`config.mk`:
```
export PLATFORM = ihp-sg13g2
export DESIGN_NAME = mux4_rr_arbiter
export DESIGN_NICKNAME = d
export VERILOG_FILES = /design/src/rtl/mux4_rr_arbiter.sv
export SDC_FILE = /design/constraint.sdc
export NUM_CORES = 1
export LEC_CHECK = 0
export BUFFER_PORTS_ARGS = -buffer_cell sg13g2_buf_2
export CELL_PAD_IN_SITES_DETAIL_PLACEMENT = 1
export CELL_PAD_IN_SITES_GLOBAL_PLACEMENT = 2
export CORE_MARGIN = 30
export CORE_UTILIZATION = 32
export DETAILED_ROUTE_END_ITERATION = 8
export PLACE_DENSITY_LB_ADDON = 0.1
export SETUP_SLACK_MARGIN = 0.5
export SLEW_MARGIN = 20
export SYNTH_ARGS = -nofsm -noshare
export SYNTH_HDL_FRONTEND = slang
export SYNTH_SLANG_ARGS = --single-unit
```
`constraint.sdc`:
```
create_clock -name i_clk -period 1.25 [get_ports i_clk]
set_input_delay 0.125 -clock i_clk [delete_from_list [all_inputs] [get_ports i_clk]]
set_output_delay 0.125 -clock i_clk [all_outputs]
set_load 0.005 [all_outputs]
```
`src/rtl/mux4_rr_arbiter.sv`:
```
// rtl/mux4_rr_arbiter.sv - round-robin arbiter and sequencer for a 4-to-1 switch multiplexer
// Grants one of four requesters at a time, caps tenure at HOLD_CYCLES and registers the selected word.
module mux4_rr_arbiter #(
    parameter int W           = 2,
    parameter int HOLD_CYCLES = 4
) (
    input  logic           i_clk,
    input  logic           i_rst,
    input  logic [3:0]     i_req,
    input  logic [4*W-1:0] i_din,
    output logic [1:0]     o_sel,
    output logic [3:0]     o_gnt,
    output logic [W-1:0]   o_dout,
    output logic           o_dout_valid,
    output logic           o_busy
);

    localparam int HW = $clog2(HOLD_CYCLES + 1);

    typedef enum logic {S_IDLE, S_GRANT} state_t;

    state_t        r_state;
    state_t        w_next_state;
    logic [1:0]    r_sel;
    logic [1:0]    r_last;
    logic [3:0]    r_gnt;
    logic [W-1:0]  r_dout;
    logic          r_dout_valid;
    logic [HW-1:0] r_hold_cnt;

    logic [1:0]    w_pick_base;
    logic [1:0]    w_pick;
    logic          w_any;
    logic          w_release;

    // Scan last+1, last+2, last+3, last; iterating backwards lets the earliest hit win.
    function automatic logic [1:0] rr_pick(input logic [3:0] req, input logic [1:0] last);
        logic [1:0] idx;
        rr_pick = last;
        for (int k = 4; k >= 1; k--) begin
            idx = last + 2'(k);
            if (req[idx]) rr_pick = idx;
        end
    endfunction

    // A grant ending on release arbitrates as if last were the outgoing requester.
    assign w_pick_base = (r_state == S_GRANT) ? r_sel : r_last;
    assign w_pick      = rr_pick(i_req, w_pick_base);
    assign w_any       = |i_req;
    assign w_release   = (r_state == S_GRANT) &&
                         (!i_req[r_sel] || (r_hold_cnt == HW'(HOLD_CYCLES)));

    always_ff @(posedge i_clk or posedge i_rst) begin
        if (i_rst) begin
            r_state <= S_IDLE;
        end else begin
            r_state <= w_next_state;
        end
    end

    always_comb begin
        w_next_state = r_state;
        case (r_state)
            S_IDLE:  if (w_any) w_next_state = S_GRANT;
            S_GRANT: if (w_release && !w_any) w_next_state = S_IDLE;
            default: w_next_state = S_IDLE;
        endcase
    end

    always_ff @(posedge i_clk or posedge i_rst) begin
        if (i_rst) begin
            r_gnt        <= 4'b0000;
            r_sel        <= 2'd0;
            r_last       <= 2'd3;
            r_dout       <= '0;
            r_dout_valid <= 1'b0;
            r_hold_cnt   <= '0;
        end else if (r_state == S_IDLE) begin
            r_dout_valid <= 1'b0;
            if (w_any) begin
                r_gnt      <= 4'b0001 << w_pick;
                r_sel      <= w_pick;
                r_hold_cnt <= HW'(1);
            end
        end else begin
            r_dout       <= i_din[int'(r_sel)*W +: W];
            r_dout_valid <= 1'b1;
            if (w_release) begin
                r_last <= r_sel;
                if (w_any) begin
                    r_gnt      <= 4'b0001 << w_pick;
                    r_sel      <= w_pick;
                    r_hold_cnt <= HW'(1);
                end else begin
                    r_gnt      <= 4'b0000;
                    r_hold_cnt <= '0;
                end
            end else begin
                r_hold_cnt <= r_hold_cnt + HW'(1);
            end
        end
    end

    always_comb begin
        o_busy       = (r_state == S_GRANT);
        o_gnt        = r_gnt;
        o_sel        = r_sel;
        o_dout       = r_dout;
        o_dout_valid = r_dout_valid;
    end

endmodule
```
==> results of run 1 <==
[synthesized netlist by cell type, drive strengths merged, types with 2 or more instances]
cell,n,area [um^2]
nor2,7,58.06
mux4,3,114.3
nand2,12,87.09
dfrbpq,15,734.8
buf,7,117.9
a21o,7,88.91
a22oi,5,54.24
nand3,8,72.58
a21oi,2,18.14
and2,3,27.22
inv,9,48.99
mux2,7,128.8
o21ai,16,145.2
nand4,3,32.66
nand2b,2,18.14
a221oi,3,43.55
nor4,2,32.66
or2,6,56.25
nor2b,4,36.29
[cell type report]
cell class	count	area (um^2)	area share
Clock buffer	7	87.09	0.03426
Inverter	9	50.80	0.01999
Timing Repair Buffer	56	564.3	0.2220
Multi-Input combinational cell	94	1094	0.4304
Sequential cell	15	740.3	0.2912
Clock inverter	1	5.443	0.002141
[registers in the layout, indices dropped and copies added (netlist names)]
name,flops
o_busy,1
r_hold_cnt,3
o_dout,2
o_gnt,4
o_dout_valid,1
r_last,2
o_sel,2
[cells in the final DEF, fill, tap and decap left out, drive strengths merged]
cell type	count
buf	63
nand2	12
or2	6
nand3	8
a221oi	3
a22oi	5
nor2b	4
o21ai	16
nand2b	2
and2	3
dfrbpq	15
inv	10
mux4	3
or3	1
nor3	1
nor4	2
nor2	7
a21oi	2
mux2	7
nand4	3
xor2	1
a21o	7
nand3b	1
[critical path, delay by kind of cell, from the launching register on]
family / cells / cell delay (ns)
muxes: 1 / 0.16
buffers and inverters: 2 / 0.19
AOI/OAI and AO/OA: 1 / 0.08
DFF: 1 / 0.21
and+or+nand+nor: 3 / 0.31
[power breakdown]
part / total [mW] / internal (mW) / switching [mW]
sequential: 1.01 / 0.904 / 0.103
clock: 0.292 / 0.167 / 0.125
combinational: 1.13 / 0.642 / 0.489
total: 2.43 / 1.71 / 0.716
[worst max path at each step]
stage	start	to	slack [ns]	cells after the start
global placement	i_req[1]	o_gnt[2]	0.03	7
floorplan	o_sel[0]	o_sel[0]	0.14	6
finish	o_busy	o_sel[0]	0.19	7
detailed placement	i_req[1]	o_gnt[2]	0.07	7
CTS	o_busy	o_gnt[3]	0.21	6
global route	o_busy	o_sel[0]	0.12	7
[cell families (layout without fill, tap and decap cells)]
logic type             after synthesis  after routing  synth area share
multiplexers                        10             10            0.1237
AO/OA/AOI/OAI                       33             33            0.1781
buffers and inverters               16             73           0.08496
flip-flops                          15             15            0.3740
XOR/XNOR                             1              1          0.007388
AND/OR/NAND/NOR                     50             50            0.2318
[layer usage]
metal,vias to the layer above,track usage
Metal1,575,-
Metal5,-,0
Metal2,498,0.09452
Metal3,18,0.06328
Metal4,0,0
[repair_timing]
action,4_1_cts,5_1_grt
pin swaps,13,13
resized for setup,20,7
setup buffers,16,1
endpoints found under the hold margin,0,0
endpoints found under the setup margin,16,14
==> results by group, run 1 <==
Setup path
  • Max incr delay on CP: 0.21 ns
  • Crit end category: register
  • Startpoint types: register
  • R2R cell count: 7
  • Critical path's slowest cell: dfrbpq_2
  • Worst Path Class, Setup: reg2reg
  • CP arrival: 1.13 ns
  • Worst r2r src: o_busy
  • Worst EP required: 1.32 ns
  • RR Endpoint: o_sel[0]
  • Crit-path cells: buf_8 > nand2_2 > buf_2 > nand2_1 > a21oi_2 > nand4_1 > mux2_1
  • Critical Path Fanout Max: 7
  • Setup slack, reg-to-reg: 0.19 ns

Place
  • # port buffers: 23
  • Area after DPL: 0.002192 mm^2
  • Place WS: 0.06835 ns
  • Final Wtd Congestion: 0.5335
  • DPL Wire Length: 4020 um
  • Cell count after placement: 157

CTS
  • CTS Buffer Depth: 2
  • Sink Count: 15
  • Root Driver: buf_4
  • Clk pin slew, worst setup/hold paths: 0.04 ns
  • Later-pin clock latency in the skew report: 0.19 ns
  • Num CTS Buffers: 5
  • CTS HTree Levels: 2
  • CTS tree: built
  • # hold bufs at CTS: 0

Yosys
  • Syn. warnings: 1
  • Synthesized area: 0.001965 mm^2
  • Sequential element share of the synthesized area: 0.3740
  • Post-Synthesis Cells: 125
  • Distinct cells, synth: 29
  • Post-Syn Nets: 139
  • Syn avg cell area: 15.72 um^2
  • Main synth FF type: dfrbpq_1
  • Register bit total from synthesis: 15

Die
  • Initial Util: 0.3343
  • Rows: 20
  • CORE AREA: 0.005879 mm^2
  • Tap cells: 0
  • Die area: 0.01914 mm^2
  • Ports: 24
  • Die Y-Extent: 138.4 um
  • Chip Width: 138.4 um

Power
  • PwrDens: 955.6 mW/mm^2
  • Pwr Total: 2.429 mW
  • Maximum vdd ir drop: 3585 uV
  • P_leak: 205.1 nW

Routing
  • DR top layer: Metal4
  • Routed Metal2 length: 2798 um
  • Vias: 1091
  • Residual DRC: 0
  • WL/cell: 28.95 um
  • WL Metal3: 2410 um
  • Antenna Nets Post-Route: 0
  • Vias/cell: 5.995
  • Metal4 Routed Length: 59 um
  • 1st-pass router iterations: 4
  • Final wirelength: 5268 um
  • Starting DRT DRC Count: 69

STA
  • Worst Tran Pin Value: 0.2272 ns
  • Skew final: 0.006933 ns
  • Pins over their fanout limit: 0
  • Tcrit/Tclk final: 0.8483
  • Final count of pins violating max slew: 0
  • Max Clock Freq: 0.9430 GHz
  • Fin. Hold Viols: 0
  • Hold_ws: 0.2649 ns
  • Setup TNS: 0 ns
  • Worst slew margin: 0.9094
  • Setup slack after layout: 0.1896 ns
  • RSZ-0062 raised after global routing: true
  • Final Setup Violations: 0
  • Fin crit period: 1.060 ns

Global route
  • First-pass GRT wire length: 8071 um
  • Antenna violations before repair: 0
  • Number of global-route vias before repair: 1201
  • Largest net degree at the start of global routing: 9
  • Tot GR Track Use: 0.03861
  • Grt ovf: 0

Cells and area
  • Antenna Cells: 0
  • Final Non-Filler Cells: 182
  • Area Growth Syn to Fin: 29.36%
  • Layout fillers: 435
  • Final core utilization: 0.4324
  • Final #Nets: 195
  • Share of post-route cells with drive strength above 1: 0.3736
  • Design Area, Final: 0.002542 mm^2

Outcome
  • Status: finished clean

Min path
  • Worst hold path class: in2reg
  • Worst Hold Endpoint: o_busy
  • Hold path cells: 3
  • HP Start: i_req[0]

Job
  • Max-cap violations: 0
Power figures use the tool's default switching activity.
==> run 2, diff against run 1 <==
--- a/config.mk
+++ b/config.mk
@@ -5,11 +5,12 @@
 export SDC_FILE = /design/constraint.sdc
 export NUM_CORES = 1
 export LEC_CHECK = 0
+export ABC_AREA = 1
 export BUFFER_PORTS_ARGS = -buffer_cell sg13g2_buf_2
 export CELL_PAD_IN_SITES_DETAIL_PLACEMENT = 1
 export CELL_PAD_IN_SITES_GLOBAL_PLACEMENT = 2
 export CORE_MARGIN = 30
-export CORE_UTILIZATION = 32
+export CORE_UTILIZATION = 30
 export DETAILED_ROUTE_END_ITERATION = 8
 export PLACE_DENSITY_LB_ADDON = 0.1
 export SETUP_SLACK_MARGIN = 0.5
==> constraint.sdc (replaced) <==
create_clock -name i_clk -period 0.9 [get_ports i_clk]
set_input_delay 0.09 -clock i_clk [delete_from_list [all_inputs] [get_ports i_clk]]
set_output_delay 0.09 -clock i_clk [all_outputs]
set_load 0.005 [all_outputs]
==> results by group, run 2 <==
STA
  • RSZ-0062 raised after global routing: true
  • Skew final: 0.003532 ns
  • Max Clock Freq: 0.8728 GHz
  • Fin crit period: 1.146 ns
  • Fin. Hold Viols: 0
  • Final Setup Violations: 11
  • Setup slack after layout: -0.2457 ns
  • Tcrit/Tclk final: 1.273
  • Worst Tran Pin Value: 0.1670 ns
  • Hold_ws: 0.1800 ns
  • Pins over their fanout limit: 0
  • Final count of pins violating max slew: 0
  • Worst slew margin: 0.9334

Cells and area
  • Max reg flops: 4
  • Commonest non-fill, non-tap cell in the layout: buf_1
  • Multi-input gate area: 0.001031 mm^2
  • Share of post-route cells with drive strength above 1: 0.4120
  • Antenna Cells: 0
  • Seq. cell area: 740.3 um^2
  • Final #Nets: 230
  • Most frequent cells in the layout: buf_1, buf_2, nand2_1
  • Area Growth Syn to Fin: 45.02%
  • Layout fillers: 449

Setup path
  • Most frequent CP cell: nor2_2
  • Crit end category: register
  • Critical Path Fanout Max: 6
  • RR Endpoint: o_sel[0]
  • Worst r2r src: o_busy
  • Levels on crit path: 10
  • Setup slack, reg-to-reg: -0.25 ns
  • CP arrival: 1.21 ns
  • Crit path max-delay family: simple AND/OR/NAND/NOR gates
  • Critical path buffers and inverters: 1
  • R2R cell count: 10
  • Startpoint types: register
  • Critical path's slowest cell: dfrbpq_2
  • Worst Path Class, Setup: reg2reg
  • Crit path capture: o_sel[0]
  • Crit-path cells: nor2_1 > nor2_2 > xnor2_1 > nor2_2 > nor2_2 > nand2_2 > nand3_1 > nand2_2 > buf_1 > a21oi_1
  • Worst EP required: 0.97 ns
  • CP Launch Point: o_busy
  • Max incr delay on CP: 0.26 ns

CTS
  • Sink Count: 15
  • Num CTS Buffers: 5
  • # hold bufs at CTS: 0
  • CTS tree: built
  • Root Driver: buf_4
  • CTS Buffer Depth: 2
  • Clk pin slew, worst setup/hold paths: 0.04 ns
  • CTS HTree Levels: 2
  • Later-pin clock latency in the skew report: 0.18 ns

Routing
  • Antenna Nets Post-Route: 0
  • WL/cell: 21.00 um
  • 1st-pass router iterations: 4
  • Vias: 1094
  • Final wirelength: 4537 um
  • Residual DRC: 0
  • Vias/cell: 5.065
  • Starting DRT DRC Count: 35

Place
  • DPL Wire Length: 3567 um
  • # port buffers: 23
  • Place WS: -0.2979 ns
  • Final Wtd Congestion: 0.5054

Global route
  • Tot GR Track Use: 0.03297
  • Number of global-route vias before repair: 1193
  • Antenna violations before repair: 0
  • First-pass GRT wire length: 7192 um
  • Largest net degree at the start of global routing: 9
  • Grt ovf: 0

Die
  • Die Y-Extent: 138.4 um
  • Ports: 24
  • Initial Util: 0.3133
  • Tap cells: 0
  • Rows: 20
  • Chip Width: 138.4 um
  • Die area: 0.01914 mm^2
  • CORE AREA: 0.005879 mm^2

Yosys
  • Most common cell in the netlist: nand2_1
  • Synth top cells by count: nand2_1, dfrbpq_1, inv_1
  • Xor/xnor share of the synthesized area: 0.007882
  • Mux contribution to synthesized area: 0.02168
  • Main synth FF type: dfrbpq_1
  • Distinct cells, synth: 22
  • Post-Synthesis Cells: 139
  • Largest family of logic cells by synthesized area: simple AND/OR/NAND/NOR gates
  • Syn avg cell area: 13.25 um^2
  • Syn. warnings: 1
  • Register bit total from synthesis: 15
  • Top cell type's share of synthesized area: 0.3990
  • Area leader, netlist: dfrbpq_1
  • Sequential element share of the synthesized area: 0.3990
  • Simple-Gate Fraction of Synth Area: 0.3636
  • Top post-synthesis cells by area: dfrbpq_1, nand2_1, o21ai_1
  • Post-Syn Nets: 153
  • Synthesized area: 0.001842 mm^2
  • Compound-Gate Fraction of Synth Area: 0.1064

Power
  • P_leak: 194.8 nW
  • Maximum vdd ir drop: 22600 uV
  • PwrDens: 1469 mW/mm^2

Outcome
  • Status: finished with violations
  • Failing checks: negative setup slack

Min path
  • Worst hold path class: in2async

Job
  • Max-cap violations: 0
run 2: final cells by class:
cell class | instances | area share
timing repair buffer | 72 | 0.2561
multi-input combinational | 104 | 0.3859
clock buffer | 6 | 0.02989
inverter | 18 | 0.04891
clock inverter | 1 | 0.002038
sequential | 15 | 0.2772
run 2: cells by family (layout without fill, tap and decap cells):
| family | after synthesis | count (layout) |
|---|---|---|
| compound gates | 21 | 21 |
| simple gates | 80 | 80 |
| flops | 15 | 15 |
| xor+xnor | 1 | 1 |
| mux | 2 | 2 |
| buf+inv | 20 | 97 |
run 2: per-layer routing:
| layer | wire length, um | global-route usage | share of wire |
|---|---|---|---|
| Metal5 | 0 | 0 | 0 |
| Metal4 | 33 | 0 | 0.0073 |
| Metal3 | 1865 | 0.05146 | 0.41 |
| Metal2 | 2638 | 0.08401 | 0.58 |
run 2: what timing repair did:
item	4_1_cts	5_1_grt
pin swaps	12	7
endpoints found under the setup margin	25	31
setup buffers	15	1
gates resized for setup	23	14
run 2: power by group:
group          internal (mW)  switching [mW]
registers               1.28           0.115
clock network          0.219           0.164
logic                   1.02            1.12
run 2: per-stage QoR:
step / area [um^2] / TNS [ns] / util / total power [mW] / std cells
after floorplan: 1878 / -1.018 / - / 2.483 / 139
after global placement: 2259 / -1.892 / 0.3843 / 3.028 / 193
after detailed placement: 2259 / -2.075 / 0.3843 / 3.054 / 193
after CTS: 2586 / -1.905 / 0.4398 / 3.786 / 215
after global routing: 2671 / -3.174 / 0.4543 / 4.240 / 216
final: 2671 / -2.033 / 0.4543 / 3.923 / 216
run 2: worst min-delay path by stage:
stage | slack [ns] | start | to | cells after the start
4_1_cts | 0.18 | i_rst | o_dout_valid | 2
3_3_place_gp | 0.28 | o_gnt[3] | o_gnt[3] | 2
5_1_grt | 0.18 | i_rst | o_dout_valid | 2
2_1_floorplan | 0.21 | i_req[3] | o_busy | 2
6_report | 0.18 | i_rst | r_last[0] | 2
3_5_place_dp | 0.28 | o_gnt[1] | o_gnt[1] | 2
==> run 3, diff against run 2 <==
--- a/config.mk
+++ b/config.mk
@@ -5,12 +5,13 @@
 export SDC_FILE = /design/constraint.sdc
 export NUM_CORES = 1
 export LEC_CHECK = 0
-export ABC_AREA = 1
+export ABC_AREA = 0
+export ABC_CLOCK_PERIOD_IN_PS = 900
 export BUFFER_PORTS_ARGS = -buffer_cell sg13g2_buf_2
 export CELL_PAD_IN_SITES_DETAIL_PLACEMENT = 1
 export CELL_PAD_IN_SITES_GLOBAL_PLACEMENT = 2
 export CORE_MARGIN = 30
-export CORE_UTILIZATION = 30
+export CORE_UTILIZATION = 32
 export DETAILED_ROUTE_END_ITERATION = 8
 export PLACE_DENSITY_LB_ADDON = 0.1
 export SETUP_SLACK_MARGIN = 0.5
==> results by group, run 3 (synthesis gave the netlist of run 1 again) <==
Cells and area
  • Multi-input gate area: 0.001078 mm^2
  • Most frequent cells in the layout: buf_1, buf_2, o21ai_1
  • Share of post-route cells with drive strength above 1: 0.3349
  • Layout fillers: 412
  • Max reg flops: 4
  • Area Growth Syn to Fin: 58.73%
  • Final #Nets: 225
  • Final Non-Filler Cells: 212
  • Antenna Cells: 0
  • Seq. cell area: 745.7 um^2
  • Commonest non-fill, non-tap cell in the layout: buf_1

CTS
  • CTS Buffer Depth: 2
  • Sink Count: 15
  • Clk pin slew, worst setup/hold paths: 0.04 ns
  • Num CTS Buffers: 5
  • CTS tree: built
  • CTS HTree Levels: 2
  • Root Driver: buf_4
  • # hold bufs at CTS: 0
  • Later-pin clock latency in the skew report: 0.18 ns

Place
  • Cell count after placement: 189
  • DPL Wire Length: 4540 um
  • # port buffers: 23
  • Final Wtd Congestion: 0.5389

Power
  • Pwr Total: 3.740 mW
  • P_leak: 179.3 nW
  • Maximum vdd ir drop: 4696 uV
  • PwrDens: 1199 mW/mm^2

Die
  • Chip Width: 138.4 um
  • Die area: 0.01914 mm^2
  • CORE AREA: 0.005879 mm^2
  • Ports: 24
  • Initial Util: 0.3343
  • Die Y-Extent: 138.4 um
  • Tap cells: 0
  • Rows: 20

Routing
  • Starting DRT DRC Count: 45
  • Vias/cell: 5.736
  • Vias: 1216
  • Final wirelength: 5926 um
  • 1st-pass router iterations: 4
  • Antenna Nets Post-Route: 0
  • Residual DRC: 0
  • WL/cell: 27.95 um

STA
  • Fin crit period: 1.125 ns
  • Fin. Hold Viols: 0
  • Pins over their fanout limit: 0
  • RSZ-0062 raised after global routing: true
  • Max Clock Freq: 0.8893 GHz
  • Setup slack after layout: -0.2245 ns
  • Skew final: 0.005697 ns
  • Worst slew margin: 0.9162
  • Tcrit/Tclk final: 1.249
  • Final Setup Violations: 10
  • Worst Tran Pin Value: 0.2101 ns
  • Final count of pins violating max slew: 0

Setup path
  • Max incr delay on CP: 0.23 ns
  • RR Endpoint: o_gnt[2]
  • CP arrival: 1.17 ns
  • Crit end category: register
  • Crit-path cells: buf_8 > nor2b_2 > buf_2 > o21ai_1 > nand3_1 > a21o_1 > o21ai_1
  • Setup slack, reg-to-reg: -0.22 ns
  • Worst Path Class, Setup: reg2reg
  • Critical path's slowest cell: dfrbpq_2
  • Most frequent CP cell: o21ai_1
  • Startpoint types: register
  • R2R cell count: 7
  • Critical Path Fanout Max: 6
  • Worst EP required: 0.95 ns
  • Worst r2r src: o_busy

Outcome
  • Status: finished with violations
  • Failing checks: negative setup slack

Global route
  • Antenna violations before repair: 0
  • Number of global-route vias before repair: 1269
  • Grt ovf: 0
  • Largest net degree at the start of global routing: 9
  • Tot GR Track Use: 0.04164
  • First-pass GRT wire length: 8906 um

Min path
  • Worst hold path class: in2async

Job
  • Max-cap violations: 0
-- run 3: timing repair --
action                                  CTS  global route
resized for setup                        39            17
endpoints found under the setup margin   27            31
pin swaps                                10            17
setup buffers                             7             8
hold endpoints to repair                  0             0
-- run 3: routing by layer --
layer	wire length [um]	vias up	track usage
Metal5	0	-	0
Metal4	156	0	0.001634
Metal3	2502	19	0.06147
Metal2	3267	558	0.1090
Metal1	-	639	-
-- run 3: final cells by class --
type                    instances  share of cell area
flip-flops and latches         15              0.2391
clock inverters                 1            0.001745
repair buffers                 86              0.3671
multi-input cells              94              0.3455
clock buffers                   7             0.02792
inverters                       9             0.01862
-- run 3: critical path: cells and delay by family, from the launching register on --
kind / cells / cell delay, ns
AO/OA/AOI/OAI: 3 / 0.41
flip-flops: 1 / 0.23
AND/OR/NAND/NOR: 2 / 0.17
buffers and inverters: 2 / 0.17
-- run 3: through the flow --
step                TNS [ns]  hold WS [ns]    util  setup WS [ns]  instance area (um^2)
finish                -1.369        0.1496  0.5306        -0.2245                  3119
global route          -2.027        0.1417  0.5306        -0.2916                  3119
CTS                   -1.113        0.1421  0.4929        -0.1646                  2898
detailed placement    -1.595        0.3100  0.4182        -0.2181                  2459
global placement      -1.485        0.2877  0.4182        -0.2073                  2459
floorplan             -1.035        0.2258       -        -0.2085                  2019
-- run 3: power by group --
| group | switching [mW] | internal, mW |
|---|---|---|
| registers | 0.136 | 1.26 |
| logic | 0.780 | 1.16 |
| clock network | 0.173 | 0.232 |
-- run 3: worst max-delay path by stage --
stage / start / endpoint / cells past startpoint
4_1_cts: o_busy / o_gnt[2] / 7
5_1_grt: o_busy / o_gnt[2] / 7
3_3_place_gp: o_busy / o_gnt[2] / 7
3_5_place_dp: o_busy / o_gnt[2] / 7
6_report: o_busy / o_gnt[2] / 7
2_1_floorplan: o_sel[0] / o_sel[0] / 6
